This run uses the ASAP7 PDK with modified .lib files. The gates' delay, capacitance and power values were changed, so the results differ from those of the original ASAP7. The other PDK files (.lef, .gds, wire RC) are unchanged.

==> src/rtl/mem_bus_arbiter.sv <==
// mem_bus_arbiter: round-robin arbiter and access sequencer for the shared
// 8-bit memory/IO bus. One requester is granted per tenure. Each access takes
// two cycles: ACCESS drives the bus, and DONE returns the ack and the read
// data. A locked burst keeps the grant for at most MAX_HOLD accesses.
module mem_bus_arbiter #(
  parameter int N_REQ    = 4,
  parameter int ADDR_W   = 8,
  parameter int DATA_W   = 8,
  parameter int MAX_HOLD = 8
) (
  input  logic                      clk,
  input  logic                      reset,
  input  logic [N_REQ-1:0]          req,
  input  logic [N_REQ-1:0]          lock,
  input  logic [N_REQ-1:0]          req_we,
  input  logic [N_REQ*ADDR_W-1:0]   req_addr,
  input  logic [N_REQ*DATA_W-1:0]   req_wdata,
  output logic [N_REQ-1:0]          grant,
  output logic [N_REQ-1:0]          ack,
  output logic [DATA_W-1:0]         rdata,
  output logic                      bus_en,
  output logic                      bus_we,
  output logic [ADDR_W-1:0]         bus_addr,
  output logic [DATA_W-1:0]         bus_wdata,
  input  logic [DATA_W-1:0]         bus_rdata,
  output logic                      busy
);

  localparam int IDX_W  = (N_REQ > 1) ? $clog2(N_REQ) : 1;
  // One extra value is needed so that MAX_HOLD fits without wrapping.
  localparam int HOLD_W = $clog2(MAX_HOLD + 1);
  localparam logic [HOLD_W-1:0] MAX_HOLD_C = HOLD_W'(MAX_HOLD);

  typedef enum logic [1:0] {
    ST_IDLE   = 2'd0,
    ST_ACCESS = 2'd1,
    ST_DONE   = 2'd2
  } state_t;

  state_t              state_r;
  logic [N_REQ-1:0]    grant_r;
  logic [IDX_W-1:0]    last_r;      // current or most recent winner
  logic [HOLD_W-1:0]   hold_cnt_r;  // accesses so far in this tenure

  logic [IDX_W-1:0]    rr_win_s;
  logic                any_req_s;
  logic                keep_lock_s;

  // The search starts just after 'last' and wraps. The previous winner is
  // visited last, so it wins again only when no other requester is waiting.
  function automatic logic [IDX_W-1:0] rr_pick(
    input logic [N_REQ-1:0] r,
    input logic [IDX_W-1:0] last
  );
    logic [IDX_W-1:0] win;
    logic             found;
    int               idx;
    win   = last;
    found = 1'b0;
    for (int k = 1; k <= N_REQ; k++) begin
      idx = (int'(last) + k) % N_REQ;
      if (!found && r[idx]) begin
        win   = IDX_W'(idx);
        found = 1'b1;
      end else begin
        found = found;
      end
    end
    return win;
  endfunction

  // Turns a requester index into a one-hot grant vector.
  function automatic logic [N_REQ-1:0] onehot(input logic [IDX_W-1:0] idx);
    logic [N_REQ-1:0] v;
    v = '0;
    v[idx] = 1'b1;
    return v;
  endfunction

  // Arbitration decision terms, computed from the current requests and the pointer
  always_comb begin
    rr_win_s    = rr_pick(req, last_r);
    any_req_s   = |req;
    keep_lock_s = lock[last_r] && req[last_r] && (hold_cnt_r < MAX_HOLD_C);
  end

  // Sequencer FSM: IDLE -> ACCESS -> DONE, then back to ACCESS or IDLE
  always_ff @(posedge clk) begin
    if (!reset) begin
      state_r    <= ST_IDLE;
      grant_r    <= '0;
      last_r     <= IDX_W'(N_REQ - 1);
      hold_cnt_r <= '0;
    end else begin
      case (state_r)
        ST_IDLE: begin
          if (any_req_s) begin
            grant_r    <= onehot(rr_win_s);
            last_r     <= rr_win_s;
            hold_cnt_r <= HOLD_W'(1);
            state_r    <= ST_ACCESS;
          end else begin
            state_r    <= ST_IDLE;
          end
        end
        ST_ACCESS: begin
          // req is not sampled here, so an access that has started always completes.
          state_r <= ST_DONE;
        end
        ST_DONE: begin
          if (keep_lock_s) begin
            hold_cnt_r <= hold_cnt_r + HOLD_W'(1);
            state_r    <= ST_ACCESS;
          end else if (any_req_s) begin
            grant_r    <= onehot(rr_win_s);
            last_r     <= rr_win_s;
            hold_cnt_r <= HOLD_W'(1);
            state_r    <= ST_ACCESS;
          end else begin
            grant_r    <= '0;
            hold_cnt_r <= '0;
            state_r    <= ST_IDLE;
          end
        end
        default: begin
          // An unreachable encoding returns the block to a safe idle state.
          grant_r    <= '0;
          hold_cnt_r <= '0;
          state_r    <= ST_IDLE;
        end
      endcase
    end
  end

  // Bus strobes are decoded from the registered state. Address and data
  // come from the granted requester only while in ACCESS.
  always_comb begin
    bus_en    = 1'b0;
    bus_we    = 1'b0;
    bus_addr  = '0;
    bus_wdata = '0;
    if (state_r == ST_ACCESS) begin
      bus_en    = 1'b1;
      bus_we    = req_we[last_r];
      bus_addr  = req_addr[int'(last_r)*ADDR_W +: ADDR_W];
      bus_wdata = req_wdata[int'(last_r)*DATA_W +: DATA_W];
    end else begin
      bus_en    = 1'b0;
    end
  end

  // Completion: ack goes to the held grant in DONE. rdata is forced to 0
  // in every other state.
  always_comb begin
    ack   = '0;
    rdata = '0;
    if (state_r == ST_DONE) begin
      ack   = grant_r;
      rdata = bus_rdata;
    end else begin
      ack   = '0;
    end
  end

  assign grant = grant_r;
  assign busy  = (state_r != ST_IDLE);

endmodule
==> config.mk <==
export PLATFORM = asap7
export DESIGN_NAME = mem_bus_arbiter
export DESIGN_NICKNAME = d
export VERILOG_FILES = /design/src/rtl/mem_bus_arbiter.sv
export SDC_FILE = /design/constraint.sdc
export NUM_CORES = 1
export LEC_CHECK = 0
export BUFFER_PORTS_ARGS = -buffer_cell BUFx3_ASAP7_75t_R
export CORE_MARGIN = 2
export CORE_UTILIZATION = 44
export CORNER = WC
export DETAILED_ROUTE_END_ITERATION = 7
export PLACE_DENSITY = 0.8
export RECOVER_POWER = 50
export SKIP_CTS_REPAIR_TIMING = 1
export SYNTH_ARGS = -nofsm -noshare
export SYNTH_HDL_FRONTEND = slang
export SYNTH_SLANG_ARGS = --single-unit
export WC_NLDM_LIB_FILES = /design/modified/asap7sc7p5t_AO_RVT_SS_nldm_211120.lib /design/modified/asap7sc7p5t_INVBUF_RVT_SS_nldm_220122.lib /design/modified/asap7sc7p5t_OA_RVT_SS_nldm_211120.lib /design/modified/asap7sc7p5t_SIMPLE_RVT_SS_nldm_211120.lib /design/modified/asap7sc7p5t_SEQ_RVT_SS_nldm_220123.lib
==> constraint.sdc <==
# times in ps, capacitances in fF
create_clock -name clk -period 770 [get_ports clk]
set_clock_uncertainty 5 [all_clocks]
set_input_delay 38.5 -clock clk [delete_from_list [all_inputs] [get_ports clk]]
set_output_delay 38.5 -clock clk [all_outputs]
set_load 2 [all_outputs]
==> asap7_excerpts/config.mk <==
# Some lines of asap7/config.mk
# The design's config.mk overrides what is set with ?=.
export DONT_USE_CELLS          = *x1p*_ASAP7* *xp*_ASAP7*
export DONT_USE_CELLS          += SDF* ICG*
export IO_PLACER_H             ?= M4
export IO_PLACER_V             ?= M5
export MIN_ROUTING_LAYER       ?= M2
export MIN_CLK_ROUTING_LAYER   ?= M4
export MAX_ROUTING_LAYER       ?= M7
==> asap7_excerpts/tech.lef <==
# Some lines of asap7/lef/asap7_tech_1x_201209.lef
LAYER M2
  TYPE ROUTING ;
  DIRECTION HORIZONTAL ;
  WIDTH 0.018 ;
  PITCH 0.045 0.036 ;
END M2
LAYER M3
  TYPE ROUTING ;
  DIRECTION VERTICAL ;
  PITCH 0.036 ;
  WIDTH 0.018 ;
END M3
LAYER M4
  TYPE ROUTING ;
  DIRECTION HORIZONTAL ;
  PITCH 0.048 ;
  WIDTH 0.024 ;
END M4
LAYER M5
  TYPE ROUTING ;
  DIRECTION VERTICAL ;
  PITCH 0.048 ;
  WIDTH 0.024 ;
END M5
LAYER M6
  TYPE ROUTING ;
  DIRECTION HORIZONTAL ;
  PITCH 0.064 ;
  WIDTH 0.032 ;
END M6
LAYER M7
  TYPE ROUTING ;
  DIRECTION VERTICAL ;
  PITCH 0.064 ;
  WIDTH 0.032 ;
  TYPE ROUTING ;
  DIRECTION VERTICAL ;
END M7
# Some lines of asap7/lef/asap7sc7p5t_28_R_1x_220121a.lef
SITE asap7sc7p5t
  CLASS CORE ;
  SIZE 0.054 BY 0.270 ;
END asap7sc7p5t
==> asap7_excerpts/setRC.tcl <==
# Some lines of asap7/setRC.tcl
# Resistance in kohm and capacitance in fF, per um of wire. Final timing uses extracted values instead.
set_layer_rc -layer M2 -resistance 4.62311E-02 -capacitance 1.84542E-01
set_layer_rc -layer M3 -resistance 3.63251E-02 -capacitance 1.53955E-01
set_layer_rc -layer M4 -resistance 2.03083E-02 -capacitance 1.89434E-01
set_layer_rc -layer M5 -resistance 1.93005E-02 -capacitance 1.71593E-01
set_layer_rc -layer M6 -resistance 1.18619E-02 -capacitance 1.76146E-01
set_layer_rc -layer M7 -resistance 1.25311E-02 -capacitance 1.47030E-01
set_wire_rc -signal -resistance 3.23151E-02 -capacitance 1.73323E-01
set_wire_rc -clock -resistance 5.13971E-02 -capacitance 1.44549E-01
==> asap7_excerpts/modified/cells.lib <==
/* Modified .lib (not the original ASAP7 values) */
/* Excerpt of the modified library that the flow read. It holds, for a selection of cell families,
   the type with the most instances after synthesis of run 1. It also covers part of the worst setup
   path after layout of run 1. Delay tables are given for some arcs of that path, cut to the rows
   and columns near its slews and loads. Further tables are examples, with their first few index
   points only. All files have the units and conditions of the first. Everything else is left out.
   */
/* /design/modified/asap7sc7p5t_AO_RVT_SS_nldm_211120.lib (modified) */
library (asap7sc7p5t_AO_RVT_SS_nldm_211120) {
  delay_model : table_lookup;
  capacitive_load_unit (1,ff);
  leakage_power_unit : "1pW";
  time_unit : "1ps";
  voltage_unit : "1V";
  nom_voltage : 0.63;
  lu_table_template (delay_template_7x7_x1) {
    variable_1 : input_net_transition;
    variable_2 : total_output_net_capacitance;
  }
  cell (AO21x1_ASAP7_75t_R) {
    area : 0.08748;
    leakage_power () {
      value : 2233.8;
    }
    pin (Y) {
      direction : output;
      function : "(A1 * A2) + (B)";
      max_capacitance : 46.08;
    }
    pin (A1) {
      direction : input;
      capacitance : 0.40646;
    }
    pin (A2) {
      direction : input;
      capacitance : 0.417319;
    }
    pin (B) {
      direction : input;
      capacitance : 0.418021;
    }
  }
  cell (AOI211x1_ASAP7_75t_R) {
    area : 0.17496;
    pin (Y) {
      direction : output;
      function : "(!A1 * !B * !C) + (!A2 * !B * !C)";
      max_capacitance : 46.08;
      timing () {
        related_pin : "A1";
        timing_sense : negative_unate;
        timing_type : combinational;
        cell_fall (delay_template_7x7_x1) {
          index_1 ("160, 320");
          index_2 ("0.72, 1.44");
          values ( \
            "48.8542, 57.9717", \
            "67.7701, 79.8148" \
          );
        }
      }
    }
    pin (A1) {
      direction : input;
      capacitance : 0.600977;
    }
    pin (A2) {
      direction : input;
      capacitance : 0.665861;
    }
    pin (B) {
      direction : input;
      capacitance : 0.647892;
    }
    pin (C) {
      direction : input;
      capacitance : 0.714483;
    }
  }
}
/* /design/modified/asap7sc7p5t_INVBUF_RVT_SS_nldm_220122.lib (modified) */
library (asap7sc7p5t_INVBUF_RVT_SS_nldm_211120) {
  lu_table_template (delay_template_7x7_x1) {
    variable_1 : input_net_transition;
    variable_2 : total_output_net_capacitance;
  }
  power_lut_template (power_template_7x7_x1) {
    variable_1 : input_transition_time;
    variable_2 : total_output_net_capacitance;
  }
  cell (BUFx2_ASAP7_75t_R) {
    area : 0.0729;
    leakage_power () {
      value : 2074.49;
    }
    pin (Y) {
      direction : output;
      function : "A";
      max_capacitance : 92.16;
      timing () {
        related_pin : "A";
        timing_sense : positive_unate;
        timing_type : combinational;
        cell_rise (delay_template_7x7_x1) {
          index_1 ("5, 10, 20");
          index_2 ("1.44, 2.88");
          values ( \
            "18.3053, 22.2786", \
            "19.7281, 23.7192", \
            "22.4228, 26.3778" \
          );
        }
      }
      internal_power () {
        related_pin : "A";
        rise_power (power_template_7x7_x1) {
          index_1 ("5, 10, 20");
          index_2 ("1.44, 2.88, 5.76");
          values ( \
            "0.128718, 0.134581, 0.139169", \
            "0.126939, 0.132605, 0.137242", \
            "0.123023, 0.127825, 0.13272" \
          );
        }
      }
    }
    pin (A) {
      direction : input;
      capacitance : 0.46598;
    }
  }
  cell (INVx1_ASAP7_75t_R) {
    area : 0.04374;
    leakage_power () {
      value : 714.23;
    }
    pin (Y) {
      direction : output;
      function : "!A";
      max_capacitance : 46.08;
      timing () {
        related_pin : "A";
        timing_sense : negative_unate;
        timing_type : combinational;
        cell_rise (delay_template_7x7_x1) {
          index_1 ("80, 160, 320");
          index_2 ("5.76, 11.52, 23.04, 46.08");
          values ( \
            "48.6716, 74.0529, 124.513, 225.749", \
            "66.3924, 95.113, 145.751, 246.742", \
            "89.9208, 129.982, 187.879, 289.464" \
          );
        }
      }
    }
    pin (A) {
      direction : input;
      capacitance : 0.491951;
    }
  }
}
/* /design/modified/asap7sc7p5t_OA_RVT_SS_nldm_211120.lib (modified) */
library (asap7sc7p5t_OA_RVT_SS_nldm_211120) {
  lu_table_template (delay_template_7x7_x1) {
    variable_1 : input_net_transition;
    variable_2 : total_output_net_capacitance;
  }
  cell (OA211x2_ASAP7_75t_R) {
    area : 0.11664;
    leakage_power () {
      value : 3703.79;
    }
    pin (Y) {
      direction : output;
      function : "(A1 * B * C) + (A2 * B * C)";
      max_capacitance : 92.16;
      timing () {
        related_pin : "A1";
        timing_sense : positive_unate;
        timing_type : combinational;
        cell_rise (delay_template_7x7_x1) {
          index_1 ("5, 10, 20");
          index_2 ("1.44, 2.88, 5.76");
          values ( \
            "42.7523, 50.125, 62.4663", \
            "44.3202, 51.6748, 64.031", \
            "47.6665, 55.0425, 67.3772" \
          );
        }
      }
    }
    pin (A1) {
      direction : input;
      capacitance : 0.371065;
    }
    pin (A2) {
      direction : input;
      capacitance : 0.39475;
    }
    pin (B) {
      direction : input;
      capacitance : 0.299252;
    }
    pin (C) {
      direction : input;
      capacitance : 0.307628;
    }
  }
}
/* /design/modified/asap7sc7p5t_SIMPLE_RVT_SS_nldm_211120.lib (modified) */
library (asap7sc7p5t_SIMPLE_RVT_SS_nldm_211120) {
  lu_table_template (delay_template_7x7_x1) {
    variable_1 : input_net_transition;
    variable_2 : total_output_net_capacitance;
  }
  power_lut_template (power_template_7x7_x1) {
    variable_1 : input_transition_time;
    variable_2 : total_output_net_capacitance;
  }
  cell (AND2x2_ASAP7_75t_R) {
    area : 0.08748;
    leakage_power () {
      value : 2055.2;
    }
    pin (Y) {
      direction : output;
      function : "(A * B)";
      max_capacitance : 92.16;
      internal_power () {
        related_pin : "B";
        rise_power (power_template_7x7_x1) {
          index_1 ("5, 10, 20");
          index_2 ("1.44, 2.88");
          values ( \
            "0.212437, 0.221694", \
            "0.209839, 0.218482", \
            "0.204406, 0.212411" \
          );
        }
      }
    }
    pin (A) {
      direction : input;
      capacitance : 0.344572;
    }
    pin (B) {
      direction : input;
      capacitance : 0.377599;
    }
  }
  cell (AND4x2_ASAP7_75t_R) {
    area : 0.11664;
    pin (Y) {
      direction : output;
      function : "(A * B * C * D)";
      max_capacitance : 92.16;
      timing () {
        related_pin : "B";
        timing_sense : positive_unate;
        timing_type : combinational;
        cell_rise (delay_template_7x7_x1) {
          index_1 ("20, 40");
          index_2 ("1.44, 2.88, 5.76");
          values ( \
            "50.8926, 57.9174, 69.3685", \
            "55.2961, 62.4635, 73.8517" \
          );
        }
      }
    }
    pin (A) {
      direction : input;
      capacitance : 0.424977;
    }
    pin (B) {
      direction : input;
      capacitance : 0.392812;
    }
    pin (C) {
      direction : input;
      capacitance : 0.390017;
    }
    pin (D) {
      direction : input;
      capacitance : 0.403626;
    }
  }
  cell (NAND2x1_ASAP7_75t_R) {
    area : 0.08748;
    leakage_power () {
      value : 1948.01;
    }
    pin (Y) {
      direction : output;
      function : "(!A) + (!B)";
      max_capacitance : 46.08;
      timing () {
        related_pin : "A";
        timing_sense : negative_unate;
        timing_type : combinational;
        cell_rise (delay_template_7x7_x1) {
          index_1 ("5, 10, 20");
          index_2 ("0.72, 1.44");
          values ( \
            "16.7568, 22.0701", \
            "18.5974, 23.9564", \
            "22.5576, 27.8841" \
          );
        }
      }
    }
    pin (A) {
      direction : input;
      capacitance : 0.804662;
    }
    pin (B) {
      direction : input;
      capacitance : 0.804266;
    }
  }
  cell (NOR2x1_ASAP7_75t_R) {
    area : 0.08748;
    leakage_power () {
      value : 1704.19;
    }
    pin (Y) {
      direction : output;
      function : "(!A * !B)";
      max_capacitance : 46.08;
      timing () {
        related_pin : "A";
        timing_sense : negative_unate;
        timing_type : combinational;
        cell_rise (delay_template_7x7_x1) {
          index_1 ("5, 10");
          index_2 ("0.72, 1.44, 2.88");
          values ( \
            "9.62184, 12.8304, 19.1775", \
            "10.748, 13.9804, 20.3536" \
          );
        }
      }
    }
    pin (A) {
      direction : input;
      capacitance : 0.676948;
    }
    pin (B) {
      direction : input;
      capacitance : 0.688071;
    }
  }
  cell (OR2x2_ASAP7_75t_R) {
    area : 0.08748;
    leakage_power () {
      value : 2681.05;
    }
    pin (Y) {
      direction : output;
      function : "(A) + (B)";
      max_capacitance : 92.16;
    }
    pin (A) {
      direction : input;
      capacitance : 0.359506;
    }
    pin (B) {
      direction : input;
      capacitance : 0.369984;
    }
  }
  cell (OR2x4_ASAP7_75t_R) {
    area : 0.11664;
    pin (Y) {
      direction : output;
      function : "(A) + (B)";
      max_capacitance : 184.32;
      timing () {
        related_pin : "A";
        timing_sense : positive_unate;
        timing_type : combinational;
        cell_rise (delay_template_7x7_x1) {
          index_1 ("80, 160");
          index_2 ("2.88, 5.76");
          values ( \
            "65.0879, 71.4992", \
            "86.1509, 92.9942" \
          );
        }
      }
    }
    pin (A) {
      direction : input;
      capacitance : 0.35793;
    }
    pin (B) {
      direction : input;
      capacitance : 0.36961;
    }
  }
  cell (XOR2x1_ASAP7_75t_R) {
    area : 0.17496;
    leakage_power () {
      value : 2813.76;
    }
    pin (Y) {
      direction : output;
      function : "(A * !B) + (!A * B)";
      max_capacitance : 46.08;
      timing () {
        related_pin : "A";
        timing_sense : positive_unate;
        timing_type : combinational;
        when : "!B";
        cell_rise (delay_template_7x7_x1) {
          index_1 ("5, 10");
          index_2 ("0.72, 1.44, 2.88");
          values ( \
            "20.5609, 24.7276, 32.6785", \
            "22.0508, 26.2156, 34.1622" \
          );
        }
      }
    }
    pin (A) {
      direction : input;
      capacitance : 1.01346;
    }
    pin (B) {
      direction : input;
      capacitance : 1.01899;
    }
  }
}
/* /design/modified/asap7sc7p5t_SEQ_RVT_SS_nldm_220123.lib (modified) */
library (asap7sc7p5t_SEQ_RVT_SS_nldm_220123) {
  lu_table_template (delay_template_7x7) {
    variable_1 : input_net_transition;
    variable_2 : total_output_net_capacitance;
  }
  power_lut_template (passive_power_template_7x1) {
    variable_1 : input_transition_time;
  }
  cell (DFFHQNx1_ASAP7_75t_R) {
    area : 0.2916;
    leakage_power () {
      value : 3494.55;
    }
    pin (QN) {
      direction : output;
      function : "IQN";
      max_capacitance : 46.08;
      timing () {
        related_pin : "CLK";
        timing_sense : non_unate;
        timing_type : rising_edge;
        cell_fall (delay_template_7x7) {
          index_1 ("20, 40, 80");
          index_2 ("5.76, 11.52, 23.04, 46.08");
          values ( \
            "80.3691, 102.166, 142.154, 220.398", \
            "85.1529, 106.989, 146.941, 225.186", \
            "92.589, 114.433, 154.388, 232.633" \
          );
        }
      }
    }
    pin (CLK) {
      direction : input;
      capacitance : 0.366243;
      internal_power () {
        when : "(!D * !QN)";
        fall_power (passive_power_template_7x1) {
          index_1 ("5, 10");
          values ( \
            "0.577667, 0.574975" \
          );
        }
      }
    }
    pin (D) {
      direction : input;
      capacitance : 0.430275;
    }
    ff (IQN,IQNN) {
      clocked_on : "CLK";
      next_state : "!D";
    }
  }
}
(results with the modified .lib)
---- Yosys cells after proc, flatten, opt, wreduce, memory -nomap -nowiden ----
Index checks and enable logic that the tools add are counted.
storage, ports and cells
  register bits ........................... 12
  output and inout port bits .............. 35
  logic and storage cells ................. 95
cells by class
  add/subtract/negate cells ............... 5
  $lt $le $gt $ge ......................... 8
  equal/unequal tests ..................... 4
  shifts and indexed selects .............. 2
  multiplexer cells ....................... 47
  bitwise gates (word level) .............. 5
  reduce and logical (&&, ||, !) cells .... 20
operator list
  operator             count
  $shiftx 32x6->8      2
  $mux 4               6
  $mux 8               3
  $pmux 4 s3           2
  $mux 1               19
  $lt 3x4->1 const B   4
  $bmux 1 s2           7
  $mux 2               7
  $reduce_or 2->1      4
  $logic_and 1x1->1    6
  $lt 2x3->1 const B   2
  $pmux 2 s3           1
  $add 2x1->2 const B  2
  $add 2x2->2 const B  2
  $add 4x1->4 const B  1
  $and 1x1->1 const A  4
  $lt 4x4->1 const B   1
  $ne 2x2->1 const B   2
  $pmux 2 s2           1
  $reduce_and 2->1     2
  $reduce_bool 2->1    2
  $reduce_or 4->1      1
  $logic_not 1->1      3
  $reduce_and 3->1     1
  other kinds (6)      6

---- Logic depth before layout (Yosys ltp) ----
Gate-level depths: netlist of run 1.
  word-level depth ........................ 23
  depth in mapped cells ................... 8

---- Worst setup path before layout of run 1 ----
OpenSTA, ideal clock, no wires.
  kind .................................... reg-to-output
  from .................................... register last_r[0]
  to ...................................... output port bus_addr[0]
  arrival ................................. 284.6 ps
  data required time ...................... 726.5 ps
  slack ................................... 441.9 ps
  stages on the path, launching flop included .. 8
  buffers on the path ..................... 4
  path through ............................ DFFHQNx1 -> BUFx3 -> BUFx2 -> BUFx2 -> AND2x2 -> AO21x1 -> OA211x2 -> BUFx2
on the way
  word-level cells in the longest chain between the ends .. 2
RTL lines
  element                 line  text
  from (decl)             42    logic [IDX_W-1:0] last_r;
  from (signal assigned)  92    last_r <= IDX_W'(N_REQ - 1);
  from (signal assigned)  99    last_r <= rr_win_s;
  from (signal assigned)  116   last_r <= rr_win_s;
  $shiftx 32x6->8         145   bus_addr = req_addr[int'(last_r)*ADDR_W +: ADDR_W];
  $mux 8                  142   if (state_r == ST_ACCESS) begin
  to (decl)               23    output logic [ADDR_W-1:0] bus_addr,
No other way between the ends.

---- Final worst setup path of run 1 ----
  from .................................... register last_r[0]
  to ...................................... register hold_cnt_r[1]
on the way
  word-level cells in the longest chain between the ends .. 6
  elaborated cells on any way between the ends .. 8
  classes of those cells .................. mux (6); reduce/logical (2)
RTL lines
  element                           line  text
  $bmux 1 s2                        84    keep_lock_s = lock[last_r] && req[last_r] && (hold_cnt_r < MAX_HOLD_C);
  $mux 1 (not written as such)      84
  $logic_and 1x1->1 * (2 in a row)  84
  $mux 4 *                          111   if (keep_lock_s) begin
  $pmux 4 s3 *                      95    case (state_r)
  to (signal assigned)              112   hold_cnt_r <= hold_cnt_r + HOLD_W'(1);
  to (decl)                         43    logic [HOLD_W-1:0] hold_cnt_r;
Mark *: on every way between the ends. The rest lies on a longest branch, timed or not. The select of a mux whose other input is x is not followed.
A chain may end at the register's enable or synchronous reset.

---- The excerpt's cells in the synthesized netlist of run 1 ----
instances and area
  library cell      count  area of all instances (µm²)
  BUFx2             49     3.572
  AND2x2            38     3.324
  AO21x1            38     3.324
  OA211x2           22     2.566
  OR2x2             17     1.487
  INVx1             13     0.569
  DFFHQNx1          12     3.499
  NAND2x1           5      0.437
  AOI211x1          3      0.525
  NOR2x1            2      0.175
  XOR2x1            1      0.175
  AND4x2            1      0.117
  OR2x4             1      0.117
  other types (15)  49     5.395
  total             251    25.282

---- Worst setup path after layout of run 1, arc by arc ----
Extracted parasitics: loads include the wires, and delays are computed at the effective capacitance, not at the whole load.
start of the path
  kind .................................... reg-to-reg
  clock arrival at the launching flip-flop .. 42.8 ps
arcs
  library cell  timing arc  edge in and out  input wire delay (ps)  slew at the input (ps)  load capacitance (fF)  cell delay (ps)
  DFFHQNx1      CLK to QN   rise to fall     0.0                    23.5                    19.70                  128.8
  INVx1         A to Y      fall to rise     0.4                    160.8                   20.16                  129.8
  AOI211x1      A1 to Y     rise to fall     8.9                    222.1                   1.22                   63.3
  AOI211x1      B to Y      fall to rise     0.1                    68.7                    6.32                   84.5
  OR2x4         A to Y      rise to rise     0.8                    151.6                   0.92                   79.3
  AND4x2        B to Y      rise to rise     0.1                    22.3                    0.60                   47.3
end of the path
  arrival ................................. 586.1 ps
  data required time ...................... 793.7 ps
  slack ................................... 207.6 ps

(results with the modified .lib)
==> results of run 1 <==
-- kinds of logic after synthesis --
| family | after synthesis |
|---|---|
| buf+inv | 68 |
| simple gates | 92 |
| compound gates | 78 |
| xor+xnor | 1 |
| flops | 12 |
-- metal layers --
layer | global-route usage [%] | part of all wire, %
M2 | 10.8 | 30
M3 | 11.2 | 40
M4 | 5.11 | 15
M5 | 6.03 | 15
M6 | 0 | 0
M7 | 0 | 0
-- synth_stat cells --
cell type,number,share of area (%)
BUFx2,49,14
AND2x2,38,13
AO21x1,38,13
OA211x2,22,10
AND3x1,20,6.9
OR2x2,17,5.9
INVx1,13,2.2
DFFHQNx1,12,14
NAND2x1,5,1.7
OAI21x1,5,2.3
AO31x2,4,3.7
AOI21x1,4,1.8
BUFx3,4,1.4
AOI211x1,3,2.1
OR3x1,3,1.0
NOR2x1,2,0.69
AND4x2,1,0.46
AO33x2,1,0.58
BUFx6f,1,0.58
INVx2,1,0.23
NOR3x1,1,0.63
OA21x2,1,0.40
OR2x4,1,0.46
OR3x2,1,0.40
OR4x1,1,0.40
OR4x2,1,0.46
OR5x1,1,0.46
XOR2x1,1,0.69
-- final timing paths --
path                      start            end  cells past startpoint
hold reg to reg   hold_cnt_r[2]  hold_cnt_r[2]                      2
hold / removal            reset  hold_cnt_r[2]                      2
setup / recovery      last_r[0]  hold_cnt_r[1]                      5
setup reg to reg      last_r[0]  hold_cnt_r[1]                      5
-- state kept, by name, indices dropped and copies added, names as in the netlist --
name        cells
state_r         2
hold_cnt_r      4
grant           4
last_r          2
-- report_power, final --
part	switching [mW]	internal (mW)	total (mW)
Clock	0.00421	0.00613	0.0103
Sequential	0.00273	0.0209	0.0237
Combinational	0.0134	0.0309	0.0448
Total	0.0204	0.0580	0.0789
-- per-stage QoR --
step | total power [mW] | utilization [%] | hold slack (ps)
4_1_cts | 0.0800 | 61.6 | 19.3
3_5_place_dp | 0.0700 | 60.8 | 67.9
6_report | 0.0789 | 61.0 | 20.7
2_1_floorplan | 0.0596 | - | 59.7
5_1_grt | 0.0820 | 61.0 | 19.8
3_3_place_gp | 0.0696 | 60.8 | 67.9
-- layout make-up --
type / instances / area (µm²) / share of cell area (%)
Clock buffer: 4 / 0.394 / 1.18
Inverter: 14 / 0.612 / 1.83
Timing Repair Buffer: 120 / 10.2 / 30.6
Tap cell: 54 / 1.57 / 4.71
Multi-Input combinational cell: 171 / 17.1 / 51.2
Sequential cell: 12 / 3.50 / 10.5
-- placed cells by master, fill, tap and decap left out, drive strengths merged --
cell and count:
OA211 22, OA21 1, AO21 38, AND2 38, AO33 1, OR3 4, OR5 1, BUF 124
OR2 18, AOI21 4, DFFHQN 12, NOR2 2, AND4 1, OR4 2, AOI211 3, NAND2 5
INV 14, OAI21 5, AND3 20, AO31 4, NOR3 1, XOR2 1
==> metrics.txt, run 1 <==
Worst-Skew Late Latency 43 ps; RSZ-0062 raised after global routing false; Placed Cells 371; Syn Inst Count 251; Die Wd 11.6 µm; share of layout cells above drive strength 1 65.7%; M2 wire length 222 µm; nets 408; Chip Height 11.6 µm; largest net degree at the start of global routing 41; Final setup viols 0; GRT overflow 0; Num CTS Buffers 3; largest family of logic cells by synthesized area compound AO/OA/AOI/OAI gates; M4 wire len 113 µm; CTS tree built; setup TNS 0 ps; Relative slew margins 30.6%; status completed; Root Buffer BUFx2; setup ws final 208 ps; XOR/XNOR share of the synthesized area 0.692%; final instance area 33.4 µm²; f_max 1.78 GHz; diode count 0; Final Max Tran Viols 0; worst reg-to-reg setup slack 208 ps; final hold viol count 0; # fillers 369; Syn Nets 337; Synth cell types 28; First DRT Iteration DRCs 40; FF+latch count, synth 12; drt pass-1 iters 3; max-cap violation count 0; Core Area 54.7 µm²; post-synthesis compound-gate area fraction 34.2%; Setup crit end kind flop; Crit path max-delay family compound AO/OA/AOI/OAI gates; full die area 134 µm²; Yosys warnings 1; routed vias/inst 6.25; Buffers & Inverters on Critical Path 1; crit path time final 562 ps; dpl ws 265 ps; CP Max Fanout 40; Avg WL per Cell 2.00 µm; CP Launch Type flop; vias 2345; critical path data required time 794 ps; # rows 27; fin cells 375; kind of critical path reg -> reg; number of global-route vias before repair 2350; hpwl dp 647 µm; Clock transition at path regs 24 ps; Critical Path Most Common Cell AOI211x1; Worst Max-Slew Pin Slew 222 ps; P&R area growth vs syn 32.1%; wire length on M3 299 µm; Simple-Gate Fraction of Synth Area 32.7%; Syn Std Cell Area 25.3 µm²; Worst path max stage delay 130 ps; Slowest-stage cell, CP INVx1; Post-Syn Area per Cell 0.101 µm²; Static Leak 565 nW; Placed Area 33.3 µm²; adder-cell share of the synthesized area 0%; Initial Util 46.2%; sequential element share of the synthesized area 13.8%; PwrDens 2360 mW/mm²; CTS max path bufs 2; maximum vdd ir drop 0.000553 V; IO Pins 121; IO Port Bufs 120; Hold/Removal Path Class in -> reg; first-pass GRT wire length 1150 µm; H-tree levels 1; DRC 0; clk sink count 12; crit path DAT 586 ps; Total GRT Usage 6.59%; Routed Antenna Nets 0; RD Place Congestion 0.550; worst-path cell chain INVx1 > AOI211x1 > AOI211x1 > OR2x4 > AND4x2; Final Cycle Share 73.0%; WL final 750 µm
No activity file was read; power rests on OpenSTA's default activity.
==> run 2, diff against run 1 <==
--- a/config.mk
+++ b/config.mk
@@ -7,10 +7,10 @@
 export LEC_CHECK = 0
 export BUFFER_PORTS_ARGS = -buffer_cell BUFx3_ASAP7_75t_R
 export CORE_MARGIN = 2
-export CORE_UTILIZATION = 44
+export CORE_UTILIZATION = 41
 export CORNER = WC
 export DETAILED_ROUTE_END_ITERATION = 7
-export PLACE_DENSITY = 0.8
+export PLACE_DENSITY = 0.79
 export RECOVER_POWER = 50
 export SKIP_CTS_REPAIR_TIMING = 1
 export SYNTH_ARGS = -nofsm -noshare
==> constraint.sdc (replaced) <==
# times in ps, capacitances in fF
create_clock -name clk -period 480 [get_ports clk]
set_clock_uncertainty 5 [all_clocks]
set_input_delay 24 -clock clk [delete_from_list [all_inputs] [get_ports clk]]
set_output_delay 24 -clock clk [all_outputs]
set_load 2 [all_outputs]
(results with the modified .lib)
==> metrics.txt, run 2 (synthesis results as in run 1) <==
CTS tree built; Core Area 58.8 µm²; largest net degree at the start of global routing 40; first-pass GRT wire length 1110 µm; Slowest-stage cell, CP OR2x4; Worst Max-Slew Pin Slew 134 ps; diode count 0; share of layout cells above drive strength 1 66.4%; Static Leak 571 nW; hold path startpoint reset; H-tree levels 1; full die area 140 µm²; number of global-route vias before repair 2260; final hold viol count 0; Final Cycle Share 83.5%; CP Launch Type flop; Int Pwr 92.7 µW; Sw Share 26.0%; Total GRT Usage 6.11%; critical path data required time 505 ps; P&R area growth vs syn 33.3%; Relative slew margins 58.2%; setup TNS 0 ps; Chip Height 11.9 µm; PwrDens 3740 mW/mm²; routed vias/inst 6.07; DRC 0; vias 2308; nets 411; # rows 28; clk sink count 12; RD Place Congestion 0.548; Critical Path Most Common Cell AOI211x1; Final setup viols 0; RSZ-0062 raised after global routing false; worst reg-to-reg setup slack 79 ps; GRT overflow 0; Tot Pwr 126 µW; most common cell after layout, fill and taps aside BUFx3; CP Max Fanout 22; CTS max path bufs 2; worst-path cell chain BUFx2 > INVx1 > AOI211x1 > AOI211x1 > OR2x4 > AND4x2; Initial Util 43.0%; reg2reg start last_r[1]; maximum vdd ir drop 0.000935 V; f_max 2.49 GHz; combinational power share 59.0%; Num CTS Buffers 3; Final Max Tran Viols 0; Avg WL per Cell 1.93 µm; most frequent cells in the layout BUFx3, AND2x2, AO21x1, BUFx2, OA211x2; Crit path max-delay family simple AND/OR/NAND/NOR gates; Root Buffer BUFx2; Die Wd 11.9 µm; Clock transition at path regs 24 ps; kind of critical path reg -> reg; Worst-Skew Late Latency 43 ps; IO Pins 121; # fillers 346; First DRT Iteration DRCs 81; clock share of power 13.2%; max-cap violation count 0; WL final 733 µm; crit path DAT 426 ps; Setup crit end kind flop; drt pass-1 iters 4; status completed; CP startpoint last_r[1]; IO Port Bufs 120; Buffers & Inverters on Critical Path 2; hpwl dp 637 µm; Flop pwr share 27.8%; Hold/Removal Path Class in -> reg; Sw Pwr 32.7 µW; Worst path max stage delay 67 ps; crit path time final 401 ps; Routed Antenna Nets 0
[run 2: cell count changes in the layout (fill, tap and decap cells not counted)]
cell | before | now
INVx1 | 14 | 13
BUFx2 | 21 | 24
INVx2 | 0 | 1
[run 2: path summary, 6_finish.rpt]
kind         depth (start not counted)             to
max reg2reg                          6  hold_cnt_r[1]
min reg2reg                          1     state_r[1]
min                                  2  hold_cnt_r[2]
max                                  6  hold_cnt_r[1]
[run 2: power by group through the flow]
stage          logic (mW)  clock network, mW  registers (mW)
4_1_cts            0.0759             0.0167          0.0350
6_report           0.0744             0.0166          0.0350
2_1_floorplan      0.0600                  0          0.0354
3_3_place_gp       0.0754                  0          0.0360
3_5_place_dp       0.0758                  0          0.0360
5_1_grt            0.0780             0.0175          0.0352
[run 2: layer usage]
metal	wire (µm)	part of all wire [%]	global-route usage (%)	vias up
M7	0	0	0	-
M4	115	16	4.91	70
M6	0	0	0	0
M1	-	-	-	972
M2	238	32	10.3	1096
M5	86	12	4.13	0
M3	292	40	11.1	170
[run 2: stage by stage]
stage | hold slack, ps | instance area (µm²) | std cells | utilization (%) | setup slack, ps
finish | 6.20 | 33.7 | 380 | 57.3 | 79.1
floorplan | 45.2 | 25.3 | 251 | - | 166
detailed placement | 53.5 | 33.6 | 376 | 57.2 | 89.8
CTS | 5.28 | 34.0 | 380 | 57.8 | 91.5
global placement | 52.9 | 33.6 | 376 | 57.2 | 96.2
global route | 5.05 | 33.7 | 380 | 57.3 | 55.6
[run 2: cell type report]
class                           instances  area, µm²  share of cell area [%]
Timing Repair Buffer                  123       10.5                    31.0
Sequential cell                        12       3.50                    10.4
Inverter                               14      0.627                    1.86
Clock buffer                            4      0.394                    1.17
Tap cell                               56       1.63                    4.85
Multi-Input combinational cell        171       17.1                    50.7
[run 2: worst register-to-register path, delay by kind of cell, from the launching register on]
kind	cells	stage delay, ps
buffers and inverters	2	111
DFF	1	51
and+or+nand+nor	2	114
AOI/OAI and AO/OA	2	108
==> run 3, diff against run 2 <==
--- a/config.mk
+++ b/config.mk
@@ -7,10 +7,10 @@
 export LEC_CHECK = 0
 export BUFFER_PORTS_ARGS = -buffer_cell BUFx3_ASAP7_75t_R
 export CORE_MARGIN = 2
-export CORE_UTILIZATION = 41
+export CORE_UTILIZATION = 44
 export CORNER = WC
 export DETAILED_ROUTE_END_ITERATION = 7
-export PLACE_DENSITY = 0.79
+export PLACE_DENSITY = 0.8
 export RECOVER_POWER = 50
 export SKIP_CTS_REPAIR_TIMING = 1
 export SYNTH_ARGS = -nofsm -noshare
==> constraint.sdc (replaced) <==
# times in ps, capacitances in fF
create_clock -name clk -period 400 [get_ports clk]
set_clock_uncertainty 5 [all_clocks]
set_input_delay 20 -clock clk [delete_from_list [all_inputs] [get_ports clk]]
set_output_delay 20 -clock clk [all_outputs]
set_load 2 [all_outputs]
(results with the modified .lib)
==> metrics.txt, run 3 (synthesis results as in run 1) <==
crit path time final 380 ps; final core utilization 62.2%; setup ws final 19.6 ps; Initial Util 46.2%; most common cell after layout, fill and taps aside BUFx3; number of global-route vias before repair 2296; maximum vdd ir drop 0.00132 V; Int Pwr 113 µW; WL final 764 µm; Clock transition at path regs 22 ps; Flop pwr share 27.7%; IO Port Bufs 120; RD Place Congestion 0.557; Critical Path End bus_addr[0]; max-cap violation count 0; RSZ-0062 raised after global routing false; DRC 0; Total GRT Usage 6.63%; critical path data required time 375 ps; Worst-Skew Late Latency 42 ps; wire length on M3 317 µm; Placed Cells 378; Core Area 54.7 µm²; # fillers 338; H-tree levels 1; nets 415; Root Buffer BUFx2; CTS tree built; Num CTS Buffers 3; Relative slew margins 70.7%; Sw Share 26.0%; hpwl dp 655 µm; worst-path cell chain BUFx3 > AND2x2 > AO21x1 > OR2x2 > OA211x2 > BUFx3; Sw Pwr 39.7 µW; kind of critical path reg -> out; largest net degree at the start of global routing 36; Critical Path Most Common Cell BUFx3; Reg2Reg Depth 6; Final Max Tran Viols 0; Routed Antenna Nets 0; Final setup viols 0; Hold/Removal Path Class in -> reg; Avg WL per Cell 2.00 µm; final hold viol count 0; PwrDens 4490 mW/mm²; Static Leak 582 nW; status completed; FF+latch area 3.51 µm²; diode count 0; P&R area growth vs syn 34.7%; dpl ws 48.5 ps; Hold Crit Depth 2; Chip Height 11.6 µm; Tot Pwr 153 µW; fin cells 382; Die Wd 11.6 µm; M4 wire len 104 µm; share of layout cells above drive strength 1 67.1%; CP Max Fanout 20; setup TNS 0 ps; clock share of power 12.8%; final instance area 34.0 µm²; crit path DAT 355 ps; Hold Slack 4.22 ps; # rows 27; Slowest-stage cell, CP DFFHQNx2; Placed Area 33.9 µm²; worst reg-to-reg setup slack 60 ps; Worst path max stage delay 87 ps; routed vias/inst 6.13; f_max 2.63 GHz; FF-to-FF End last_r[0]; reg2reg start last_r[0]; full die area 134 µm²; M2 wire length 241 µm; First DRT Iteration DRCs 54; CP startpoint last_r[0]; combinational power share 59.5%; Multi-input gate area 17.1 µm²; vias 2342; first-pass GRT wire length 1160 µm; GRT overflow 0; CTS max path bufs 2; drt pass-1 iters 2; Worst Max-Slew Pin Slew 93.9 ps; most frequent cells in the layout BUFx3, AND2x2, AO21x1, OA211x2, BUFx2; clk sink count 12; Setup crit end kind output pin; CP Launch Type flop; IO Pins 121; Final Cycle Share 95.1%
## run 3: area by class of cell
class / instances / area share, %
tap: 54 / 4.63
clock buffer: 4 / 1.16
multi-input combinational: 171 / 50.2
sequential: 12 / 10.3
inverter: 14 / 1.84
timing repair buffer: 127 / 31.9
## run 3: worst min-delay path by stage
stage | from | end | slack [ps]
finish | reset | hold_cnt_r[2] | 4
global route | reset | hold_cnt_r[2] | 2
CTS | reset | hold_cnt_r[2] | 3
detailed placement | reset | hold_cnt_r[2] | 49
global placement | reset | hold_cnt_r[0] | 50
floorplan | reset | state_r[0] | 41
## run 3: layer usage
layer,part of all wire [%],up-vias,global-route usage [%]
M1,-,981,-
M2,32,1116,11.6
M3,41,178,11.7
M4,14,67,4.49
M5,13,0,5.31
M6,0,0,0
M7,0,-,0
## run 3: worst max-delay path: cells and delay by family (launching register included)
| kind | cells | cell delay (ps) |
|---|---|---|
| AOI/OAI and AO/OA | 2 | 89 |
| DFF | 1 | 87 |
| and+or+nand+nor | 2 | 69 |
| buffers and inverters | 2 | 66 |
## run 3: power by group through the flow
stage / logic, mW / clock network, mW / registers (mW)
final: 0.0909 / 0.0195 / 0.0424
after global routing: 0.0951 / 0.0211 / 0.0425
after CTS: 0.0924 / 0.0198 / 0.0423
after detailed placement: 0.0922 / 0 / 0.0434
after global placement: 0.0916 / 0 / 0.0433
after floorplan: 0.0719 / 0 / 0.0425
